`config.mk`:
```
export PLATFORM = asap7
export DESIGN_NAME = seq_divider
export DESIGN_NICKNAME = d
export VERILOG_FILES = /design/src/rtl/seq_divider.sv
export SDC_FILE = /design/constraint.sdc
export NUM_CORES = 1
export LEC_CHECK = 0
export BUFFER_PORTS_ARGS = -buffer_cell BUFx2_ASAP7_75t_R
export CORE_MARGIN = 3
export CORE_UTILIZATION = 60
export CORNER = WC
export DETAILED_ROUTE_END_ITERATION = 10
export GPL_TIMING_DRIVEN = 0
export HOLD_SLACK_MARGIN = 5.0
export PLACE_DENSITY_LB_ADDON = 0.05
export SKIP_LAST_GASP = 1
export SLEW_MARGIN = 20
export SYNTH_ARGS = -nofsm -noshare
export SYNTH_HDL_FRONTEND = slang
export SYNTH_SLANG_ARGS = --single-unit
```
`constraint.sdc`:
```
# times in ps, capacitances in fF
create_clock -name clk -period 750 [get_ports clk]
set_clock_uncertainty 5 [all_clocks]
set_input_delay 150 -clock clk [delete_from_list [all_inputs] [get_ports clk]]
set_output_delay 150 -clock clk [all_outputs]
set_load 5 [all_outputs]
```
`src/rtl/seq_divider.sv`:
```
// Sequential restoring divider: one quotient bit per cycle, then a one-cycle sign fix.
// Define DIV_SIGNED_EN to honour 'unsign'; otherwise every operation is unsigned.
module seq_divider #(
  parameter int WIDTH = 32
) (
  input  logic             clk,
  input  logic             rst_n,
  input  logic             start,
  input  logic             unsign,
  input  logic [WIDTH-1:0] A,
  input  logic [WIDTH-1:0] D,
  output logic [WIDTH-1:0] Q,
  output logic [WIDTH-1:0] R,
  output logic             busy,
  output logic             done,
  output logic             div_zero,
  output logic [1:0]       state_dbg
);

  localparam int CW = (WIDTH > 1) ? $clog2(WIDTH) : 1;

  // Handshake: 'start' is sampled only while busy=0; a sampled start is the
  // accept. 'done' is a one-cycle pulse with Q/R/div_zero valid in that cycle.
  typedef enum logic [1:0] {
    IDLE = 2'd0,
    RUN  = 2'd1,
    FIX  = 2'd2,
    DONE = 2'd3
  } state_t;

  state_t           state;
  state_t           state_next;
  logic [CW-1:0]    cnt;
  logic [WIDTH-1:0] dvd;
  logic [WIDTH-1:0] dvs;
  logic [WIDTH-1:0] rem;
  logic             neg_q;
  logic             neg_r;
  logic             a_neg;
  logic             d_neg;
  logic [WIDTH-1:0] a_mag;
  logic [WIDTH-1:0] d_mag;
  logic [WIDTH:0]   rem_shift;
  logic [WIDTH:0]   diff;
  logic             d_is_zero;

`ifdef DIV_SIGNED_EN
  always_comb begin
    a_neg = ~unsign & A[WIDTH-1];
    d_neg = ~unsign & D[WIDTH-1];
  end
`else
  logic unused_unsign;
  assign unused_unsign = unsign;
  always_comb begin
    a_neg = 1'b0;
    d_neg = 1'b0;
  end
`endif

  // The most negative value maps onto 2^(WIDTH-1) unsigned, which the
  // magnitude datapath handles without a special case.
  always_comb begin
    a_mag     = a_neg ? ({WIDTH{1'b0}} - A) : A;
    d_mag     = d_neg ? ({WIDTH{1'b0}} - D) : D;
    d_is_zero = (D == {WIDTH{1'b0}});
  end

  // Partial remainder stays below the divisor, so the shifted value fits in
  // WIDTH+1 bits and the top bit of the difference is the borrow.
  always_comb begin
    rem_shift = {rem, dvd[WIDTH-1]};
    diff      = rem_shift - {1'b0, dvs};
  end

  always_comb begin
    state_next = state;
    case (state)
      IDLE: begin
        if (start) begin
          state_next = d_is_zero ? DONE : RUN;
        end
      end
      RUN: begin
        if (cnt == {CW{1'b0}}) begin
          state_next = FIX;
        end
      end
      FIX:     state_next = DONE;
      DONE:    state_next = IDLE;
      default: state_next = IDLE;
    endcase
  end

  always_ff @(posedge clk or negedge rst_n) begin
    if (!rst_n) begin
      state <= IDLE;
    end else begin
      state <= state_next;
    end
  end

  always_ff @(posedge clk or negedge rst_n) begin
    if (!rst_n) begin
      cnt      <= {CW{1'b0}};
      dvd      <= {WIDTH{1'b0}};
      dvs      <= {WIDTH{1'b0}};
      rem      <= {WIDTH{1'b0}};
      neg_q    <= 1'b0;
      neg_r    <= 1'b0;
      Q        <= {WIDTH{1'b0}};
      R        <= {WIDTH{1'b0}};
      div_zero <= 1'b0;
    end else begin
      if (state == IDLE && start) begin
        if (d_is_zero) begin
          Q        <= {WIDTH{1'b1}};
          R        <= A;
          div_zero <= 1'b1;
        end else begin
          dvd   <= a_mag;
          dvs   <= d_mag;
          rem   <= {WIDTH{1'b0}};
          neg_q <= a_neg ^ d_neg;
          neg_r <= a_neg;
          cnt   <= CW'(WIDTH - 1);
        end
      end

      // dvd shifts the dividend out at the top and the quotient in at the bottom
      if (state == RUN) begin
        if (!diff[WIDTH]) begin
          rem <= diff[WIDTH-1:0];
          dvd <= {dvd[WIDTH-2:0], 1'b1};
        end else begin
          rem <= rem_shift[WIDTH-1:0];
          dvd <= {dvd[WIDTH-2:0], 1'b0};
        end
        if (cnt != {CW{1'b0}}) begin
          cnt <= cnt - CW'(1);
        end
      end

      if (state == FIX) begin
        Q        <= neg_q ? ({WIDTH{1'b0}} - dvd) : dvd;
        R        <= neg_r ? ({WIDTH{1'b0}} - rem) : rem;
        div_zero <= 1'b0;
      end
    end
  end

  always_comb begin
    busy      = (state != IDLE);
    done      = (state == DONE);
    state_dbg = state;
  end

endmodule

```
Word level (Yosys, flattened, before mapping)
Index checks and enable logic that the tools add are counted.

Multiplexer cells: 25. Bitwise gates (word level): 1. Reduce and logical (&&, ||, !) cells: 13. Add/sub/neg operators: 2. Equal/unequal tests: 6.

Operators with widths (count): 32-bit two-way mux (13); 33-bit by 32-bit subtractor with 33-bit output (1); 32-bit zero test (1); 5-bit two-way mux (4); 2-bit case mux with 4 select lines (1); 2-bit AND reduction (4); 2-bit nonzero test (4); 2-bit two-way mux (3); 5-bit zero test (1); 5-bit nonzero test (1); 5-bit by 1-bit subtractor with 5-bit output, second input constant (1); 2-bit == test, second input constant (2); 1-bit two-way mux (4); 2-bit inequality test, second input constant (2); 2-bit by 1-bit == test with 1-bit output, second input constant (1); 2-bit zero test (1); 2-bit by 1-bit inequality test with 1-bit output, second input constant (1); 1-bit logical AND (1); 1-bit NOT (1).

Word-level logic and storage cells: 55. Bits in registers: 168. Bits of input ports: 68.

Depth between registers and ports, before layout
Gate-level depths: netlist of the first run.

Word-level depth: 5. Gate-level depth with buffers: 14. Depth with buffers taken out: 12.

Worst setup path before layout of the first run
OpenSTA, ideal clock, no wires.

Kind: register to register. Start point: register dvs[0]. End point: register rem[17]. Library setup time: 33.9 ps. Cell stages (with the launch flop): 15. Arrival: 636.6 ps. Setup slack: 74.5 ps. Buffers on the path: 2. Path through: DFFASRHQNx1 > INVx1 > AND2x2 > FAx1 > MAJx2 > OA211x2 > OR2x2 > AO21x1 > AO21x1 > XNOR2x1 > BUFx12f > BUFx12f > OR3x1 > OAI21x1 > AO21x2.

Cells in the longest elaborated chain, start to end: 3.

RTL lines: from (decl) (RTL line 35) `logic [WIDTH-1:0] dvs;`; from (signal assigned) (RTL line 107) `dvs <= {WIDTH{1'b0}};`; from (signal assigned) (RTL line 122) `dvs <= d_mag;`; 33-bit by 32-bit subtractor with 33-bit output (RTL line 73) `diff = rem_shift - {1'b0, dvs};`; 32-bit two-way mux (RTL line 132) `if (!diff[WIDTH]) begin`; 32-bit two-way mux (RTL line 131) `if (state == RUN) begin`; to (signal assigned) (RTL line 123) `rem <= {WIDTH{1'b0}};`; to (signal assigned) (RTL line 133) `rem <= diff[WIDTH-1:0];`; to (signal assigned) (RTL line 136) `rem <= rem_shift[WIDTH-1:0];`; to (decl) (RTL line 36) `logic [WIDTH-1:0] rem;`.

No other way between the ends. A chain may end at the register's enable or synchronous reset.

Worst setup path after layout of the first run
Start point: register dvs[0]. End point: register rem[10].

The elaborated chain is that of the path after synthesis.

==> results.md, run 1 <==
- Status: completed
- Post-synthesis sequential area ratio: 0.403
- Clock transition at path regs: 29 ps
- Worst setup margin: approximately 28 ps
- Gp weighted congestion: between 0.5 and 0.6
- Vias/cell: 7.42
- M4 WL: approximately 520 um
- Hold Slack: 16.7 ps
- Final WL: 3880 um
- Fraction of registers with async set/reset: 1.00
- Clk pwr share: 0.098
- Count of different cell masters after synthesis: 45
- Die Area: about 490 um^2
- Post-Place Cells: approximately 1,600
- Worst Setup Start Kind: register
- Synth top area share: 0.403
- Worst slew margin: 0.523
- Area Growth Syn to Fin: 18.2%
- Mapped Cells: 1,143
- Clock tree from TritonCTS: built
- Num CTS Buffers: 17
- Syn Std Cell Area: approximately 160 um^2
- Leak: between 1500 and 2000 nW
- Final hold violations: 0
- Required @ worst endpoint: roughly 840 ps
- Remaining DRCs: 0
- Synth Warn #: 1
- Most common cell in the netlist: DFFASRHQNx1
- Die H: 22.2 um
- Setup TNS: 0 ps
- Core area: 257 um^2
- # H-tree levels: 4
- Die Wd: between 20 and 25 um
- Non-filler instance count after layout: about 1,600
- Synth area leaders: DFFASRHQNx1, AO21x1, AOI21x1
- Synth Area per Inst: between 0.1 and 0.15 um^2
- Actual slew at the worst max-slew pin: 153 ps
- Placement Setup Slack: slightly above 2 ps
- Net Switching: about 780 uW
- Clock Latency Late Sink: 127 ps
- Largest net degree at the start of global routing: 51
- Final HPWL DP: 3160 um
- Share of layout cells above drive strength 1: 0.323
- Hold Crit Class: in -> async
- Num rows: 59
- Ant. Diodes: 0
- Pins over their slew limit: 0
- Crit-path max FO: 10
- Root Driver: BUFx4
- Crit Path Class: reg -> reg
- Register bit count reported by yosys: roughly 170
- Top cells by count, synth: DFFASRHQNx1, INVx1, AO21x1
- Total grt overflow: 0
- Vias in the first global route: roughly 11,000
- Post-layout min period: between 700 and 800 ps
- Via Count: between 10,000 and 15,000
- # Max-Cap Violations: 0
- M2 wire length: 1350 um
- I/O Buffers: 135
- Post-layout util: 0.725
- Layout net count: 1,539
- Sw frac: 0.432
- Drt first-iter violations: ~310
- Critical path, cell by cell: INVx2 -> AND2x2 -> FAx1 -> MAJx2 -> OA211x2 -> OR2x2 -> AO21x2 -> AO21x1 -> XNOR2x1 -> BUFx12f -> BUFx6f -> NAND3x1 -> AO32x1 -> BUFx3
- Pwr/cell area: between 9000 and 10,000 nW/um^2
- Clock Tree Buf Depth: 2
- Crit path DAT: between 800 and 900 ps
- CP Capture Type: register
- RSZ-0062 raised after global routing: no
- Synth Flop Type: DFFASRHQNx1
- Ports: between 100 and 150
- Fmax: about 1.4 GHz
- Initial core utilization: 0.614
- M3 routed WL: 1880 um
- Sequential share of power: 0.253
- GRT Total Usage: 0.0931
- Peak VDD IR: between 4 and 5 mV
- Combinational power share: 0.649
- DR WL/cell: 2.42 um
- Initial DRT Pass Iterations: 4
- CTS sink cnt: about 170
- Synth area leader: DFFASRHQNx1
- Setup-failing EPs final: 0
- Antenna-violating nets left: 0
- First-pass GRT wire length: 5820 um
- Worst path max stage delay: roughly 100 ps
- Internal: between 1 and 1.5 mW
- Critical path's slowest cell: DFFASRHQNx1
- Final Cycle Share: 0.963
-- timing repair --
action	4_1_cts	5_1_grt
setup buffers	0	3
setup endpoints to repair	3	17
hold buffers	0	0
pin swaps	0	0
gates resized for setup	1	1
-- metrics by stage --
stage	power, mW	cell area, um^2
after global placement	1.60	178
after detailed placement	1.62	180
after CTS	1.79	186
after floorplan	1.43	165
after global routing	1.86	186
final	1.80	186
-- sequential cells by signal, indices dropped and copies added (netlist names) --
name,cells
Q,32
R,32
cnt,5
div_zero,1
dvd,32
dvs,32
rem,32
state_dbg,2
-- kinds of logic after synthesis --
| family | share of synthesized area |
|---|---|
| AOI/OAI and AO/OA | 0.256 |
| buffers and inverters | 0.0933 |
| and+or+nand+nor | 0.172 |
| DFF | 0.403 |
| other | 0.000277 |
| adders and majority gates | 0.0113 |
| xor gates and xnor gates | 0.0636 |
-- critical path, delay by kind of cell, from the launching register on --
kind                     cells  cell delay [ps]
AO/OA/AOI/OAI                4              191
XOR/XNOR                     1               47
adder cells (fa/ha/maj)      2               95
buffers and inverters        4              134
flip-flops                   1              103
AND/OR/NAND/NOR              3              104
-- layout by cell type, fill, tap and decap left out, types with 6 or more instances in the layout --
cell	instances
DFFASRHQNx1	168
INVx2	8
AO32x1	59
OR2x2	6
AO22x1	7
OA211x2	53
AO221x1	7
NAND2x1	80
AND3x1	66
OR3x1	17
AND2x2	56
BUFx10	16
INVx1	146
AOI21x1	77
TIEHIx1	168
AO21x1	107
BUFx2	197
OAI21x1	12
NOR2x1	33
OA21x2	23
XNOR2x2	30
XNOR2x1	17
BUFx3	23
NAND3x1	18
MAJx2	12
XOR2x2	14
-- area by class of cell --
cell class / count / area, um^2
multi-input combinational: 731 / 79.4
sequential: 168 / 63.7
inverter: 154 / 6.85
tap: 118 / 3.44
timing repair buffer: 141 / 11.5
buffer: 89 / 7.89
fill: 1375 / 70.7
clock inverter: 14 / 2.96
tie: 168 / 7.35
clock buffer: 18 / 3.44
-- per-layer routing --
metal  track usage  vias to the layer above  share of wire
M1               -                     4382              -
M6               0                        0              0
M3           0.189                      893           0.48
M2           0.211                     6496           0.35
M5          0.0217                        0          0.034
M7               0                        -              0
M4          0.0311                      112           0.13
-- power by group through the flow --
stage | Clock, mW | Combinational (mW) | Sequential [mW]
after floorplan | 0 | 0.995 | 0.440
after global placement | 0 | 1.14 | 0.458
after detailed placement | 0 | 1.16 | 0.459
after CTS | 0.175 | 1.16 | 0.455
after global routing | 0.182 | 1.22 | 0.463
final | 0.176 | 1.17 | 0.456
-- final timing paths --
path / start / endpoint / slack [ps] / depth (start not counted)
max: dvs[0]$_DFFE_PN0P_ / rem[10]$_DFFE_PN0P_ / 28 / 14
min in group clk: D[10] / dvs[10]$_DFFE_PN0P_ / 47 / 2
max reg2reg: dvs[0]$_DFFE_PN0P_ / rem[10]$_DFFE_PN0P_ / 28 / 14
min: rst_n / Q[7]$_DFFE_PN0P_ / 17 / 1
min reg2reg: rem[1]$_DFFE_PN0P_ / R[1]$_DFFE_PN0P_ / 72 / 1
max in group asynchronous: rst_n / rem[27]$_DFFE_PN0P_ / 556 / 3
(Power assumes the default switching activity.)
==> run 2, diff against run 1 <==
--- a/config.mk
+++ b/config.mk
@@ -13,6 +13,7 @@
 export GPL_TIMING_DRIVEN = 0
 export HOLD_SLACK_MARGIN = 5.0
 export PLACE_DENSITY_LB_ADDON = 0.05
+export RECOVER_POWER = 25
 export SKIP_LAST_GASP = 1
 export SLEW_MARGIN = 20
 export SYNTH_ARGS = -nofsm -noshare
==> run 2 against run 1 <==
Against the previous run: the run now ends with max-slew violations unresolved; combinational power barely moved; power barely moved; die area did not move; sequential share of layout area rose by 0.22 points; clock power barely moved; largest cell class unchanged.
==> results.md, run 2 (synthesis gave the netlist of run 1 again) <==
- Status: finished with violations
- Failing checks: max-slew violations
- Initial core utilization: 0.614 (unchanged)
- # H-tree levels: 4 (unchanged)
- Critical path's slowest cell: DFFASRHQNx1
- Crit Path Class: reg -> reg
- RR Endpoint: rem[11]$_DFFE_PN0P_
- Peak VDD IR: 4.38 mV (-1.2%)
- Combinational power share: 0.649 (about the same)
- # Max-Cap Violations: 0 (unchanged)
- CP delay by family, top: compound AO/OA/AOI/OAI gates
- Num CTS Buffers: 17 (unchanged)
- Vias/cell: 7.43 (about the same)
- Die H: 22.2 um (unchanged)
- Area after DPL: 180 um^2 (unchanged)
- Remaining DRCs: 0 (unchanged)
- Required @ worst endpoint: 837 ps (about the same)
- Final Cycle Share: 0.963 (about the same)
- Worst slew margin: -0.0837 (-0.607)
- Post-Layout Inst Area: 185 um^2 (-0.64%)
- Actual slew at the worst max-slew pin: 347 ps (+194 ps)
- Fmax: 1.38 GHz (about the same)
- Worst Setup Start Kind: register
- Share of layout cells above drive strength 1: 0.323 (unchanged)
- Clock transition at path regs: 29 ps (about the same)
- Pwr/cell area: 9700 nW/um^2 (+0.55%)
- Crit path DAT: 809 ps (about the same)
- CP Depth: 14 (unchanged)
- Setup-failing EPs final: 0 (unchanged)
- Leak: 1710 nW (-1.7%)
- Clock Latency Late Sink: 128 ps (about the same)
- Design Power: 1.80 mW (about the same)
- Net Switching: 776 uW (about the same)
- Final HPWL DP: 3160 um (unchanged)
- Layout net count: 1,539 (unchanged)
- R2R Setup Slk: 28 ps (about the same)
- Initial DRT Pass Iterations: 4 (unchanged)
- Ant. Diodes: 0 (unchanged)
- Non-filler instance count after layout: 1,601 (unchanged)
- I/O Buffers: 135 (unchanged)
- Gp weighted congestion: 0.569 (unchanged)
- Vias in the first global route: 10,500 (unchanged)
- Post-Place Cells: 1,566 (unchanged)
- Worst r2r path cells: 14 (unchanged)
- Hold Crit Class: in -> async
- Crit-path max FO: 10 (unchanged)
- Worst path max stage delay: 102 ps (about the same)
- Final hold violations: 0 (unchanged)
- Post-layout min period: 722 ps (-0.0646 ps)
- Antenna-violating nets left: 0 (unchanged)
- Clock Tree Buf Depth: 2 (unchanged)
- Final WL: 3880 um (about the same)
- Drt first-iter violations: 276 (-12%)
- Clk pwr share: 0.098 (about the same)
- Hold Slack: 44.2 ps (+27.5 ps)
- Area Growth Syn to Fin: 17.4%
- RSZ-0062 raised after global routing: no
- Sw frac: 0.432 (about the same)
- Root Driver: BUFx4
- FF-to-FF Start: dvs[0]$_DFFE_PN0P_
- Most common cell after layout, fill and taps aside: BUFx2
- Setup TNS: 0 ps (unchanged)
- Critical path, cell by cell: INVx2 -> AND2x2 -> FAx1 -> MAJx2 -> OA211x2 -> OR2x2 -> AO21x2 -> AO21x1 -> XNOR2x1 -> BUFx12f -> BUFx6f -> NAND3x1 -> AO32x1 -> BUFx3
- Die Wd: 22.2 um (unchanged)
- Internal: 1.02 mW (-0.12%)
- First-pass GRT wire length: 5820 um (unchanged)
- Post-layout util: 0.720 (-0.00465)
- Die Area: 494 um^2 (unchanged)
- Pins over their slew limit: 83 (+83)
- Sequential share of power: 0.254 (about the same)
- Core area: 257 um^2 (unchanged)
- Total grt overflow: 0 (unchanged)
- Num rows: 59 (unchanged)
- Placement Setup Slack: 2.06 ps (unchanged)
- Clock tree from TritonCTS: built
- Ports: 137 (unchanged)
- CP Capture Type: register
- Via Count: 11,900 (+0.093%)
- CTS sink cnt: 168 (unchanged)
- CTS hold repair buffers: 0 (unchanged)
- Largest net degree at the start of global routing: 51 (unchanged)
- DR WL/cell: 2.42 um (about the same)
- GRT Total Usage: 0.0931 (unchanged)
- Most frequent cells in the layout: BUFx2, DFFASRHQNx1, TIEHIx1
- Worst path bufs/invs: 4 (unchanged)
- Worst setup margin: 27.7 ps (+0.0646 ps)
run 2: changes by cell type in the layout (fill, tap and decap cells not counted):
cell and change:
BUFx2 +4, BUFx24 -3, BUFx8 -1
run 2: worst max-delay path by stage:
stage	to	from	slack (ps)
after floorplan	rem[17]$_DFFE_PN0P_	dvs[0]$_DFFE_PN0P_	75
after global placement	dvd[30]$_DFFE_PN0P_	D[4]	4
after detailed placement	dvd[25]$_DFFE_PN0P_	D[4]	2
after CTS	rem[11]$_DFFE_PN0P_	dvs[0]$_DFFE_PN0P_	9
after global routing	rem[11]$_DFFE_PN0P_	dvs[0]$_DFFE_PN0P_	16
final	rem[11]$_DFFE_PN0P_	dvs[0]$_DFFE_PN0P_	28
run 2: power by group through the flow:
stage	Clock, mW	Sequential, mW	Combinational (mW)
floorplan	0	0.440	0.995
global placement	0	0.458	1.14
detailed placement	0	0.459	1.16
CTS	0.175	0.455	1.16
global route	0.182	0.463	1.22
finish	0.175	0.456	1.17
run 2: worst register-to-register path, delay by kind of cell (launching register included):
family / cells / stage delay (ps)
XOR/XNOR: 1 / 47
flip-flops: 1 / 102
AO/OA/AOI/OAI: 4 / 192
AND/OR/NAND/NOR: 3 / 106
adder cells (fa/ha/maj): 2 / 96
buffers and inverters: 4 / 141
run 2: layer usage:
| metal | track usage | wire (um) |
|---|---|---|
| M2 | 0.211 | 1340 |
| M3 | 0.189 | 1880 |
| M4 | 0.0311 | 526 |
| M5 | 0.0217 | 126 |
| M6 | 0 | 0 |
| M7 | 0 | 0 |
run 2: area by class of cell:
class	instances	area, um^2
Multi-Input combinational cell	731	79.4
Tap cell	118	3.44
Buffer	89	7.89
Clock buffer	18	3.44
Clock inverter	14	2.96
Timing Repair Buffer	141	10.3
Fill cell	1386	71.9
Tie cell	168	7.35
Sequential cell	168	63.7
Inverter	154	6.85
run 2: timing repair:
action,in CTS,in global routing
endpoints found under the setup margin,3,17
setup buffers,0,3
resized for setup,1,1
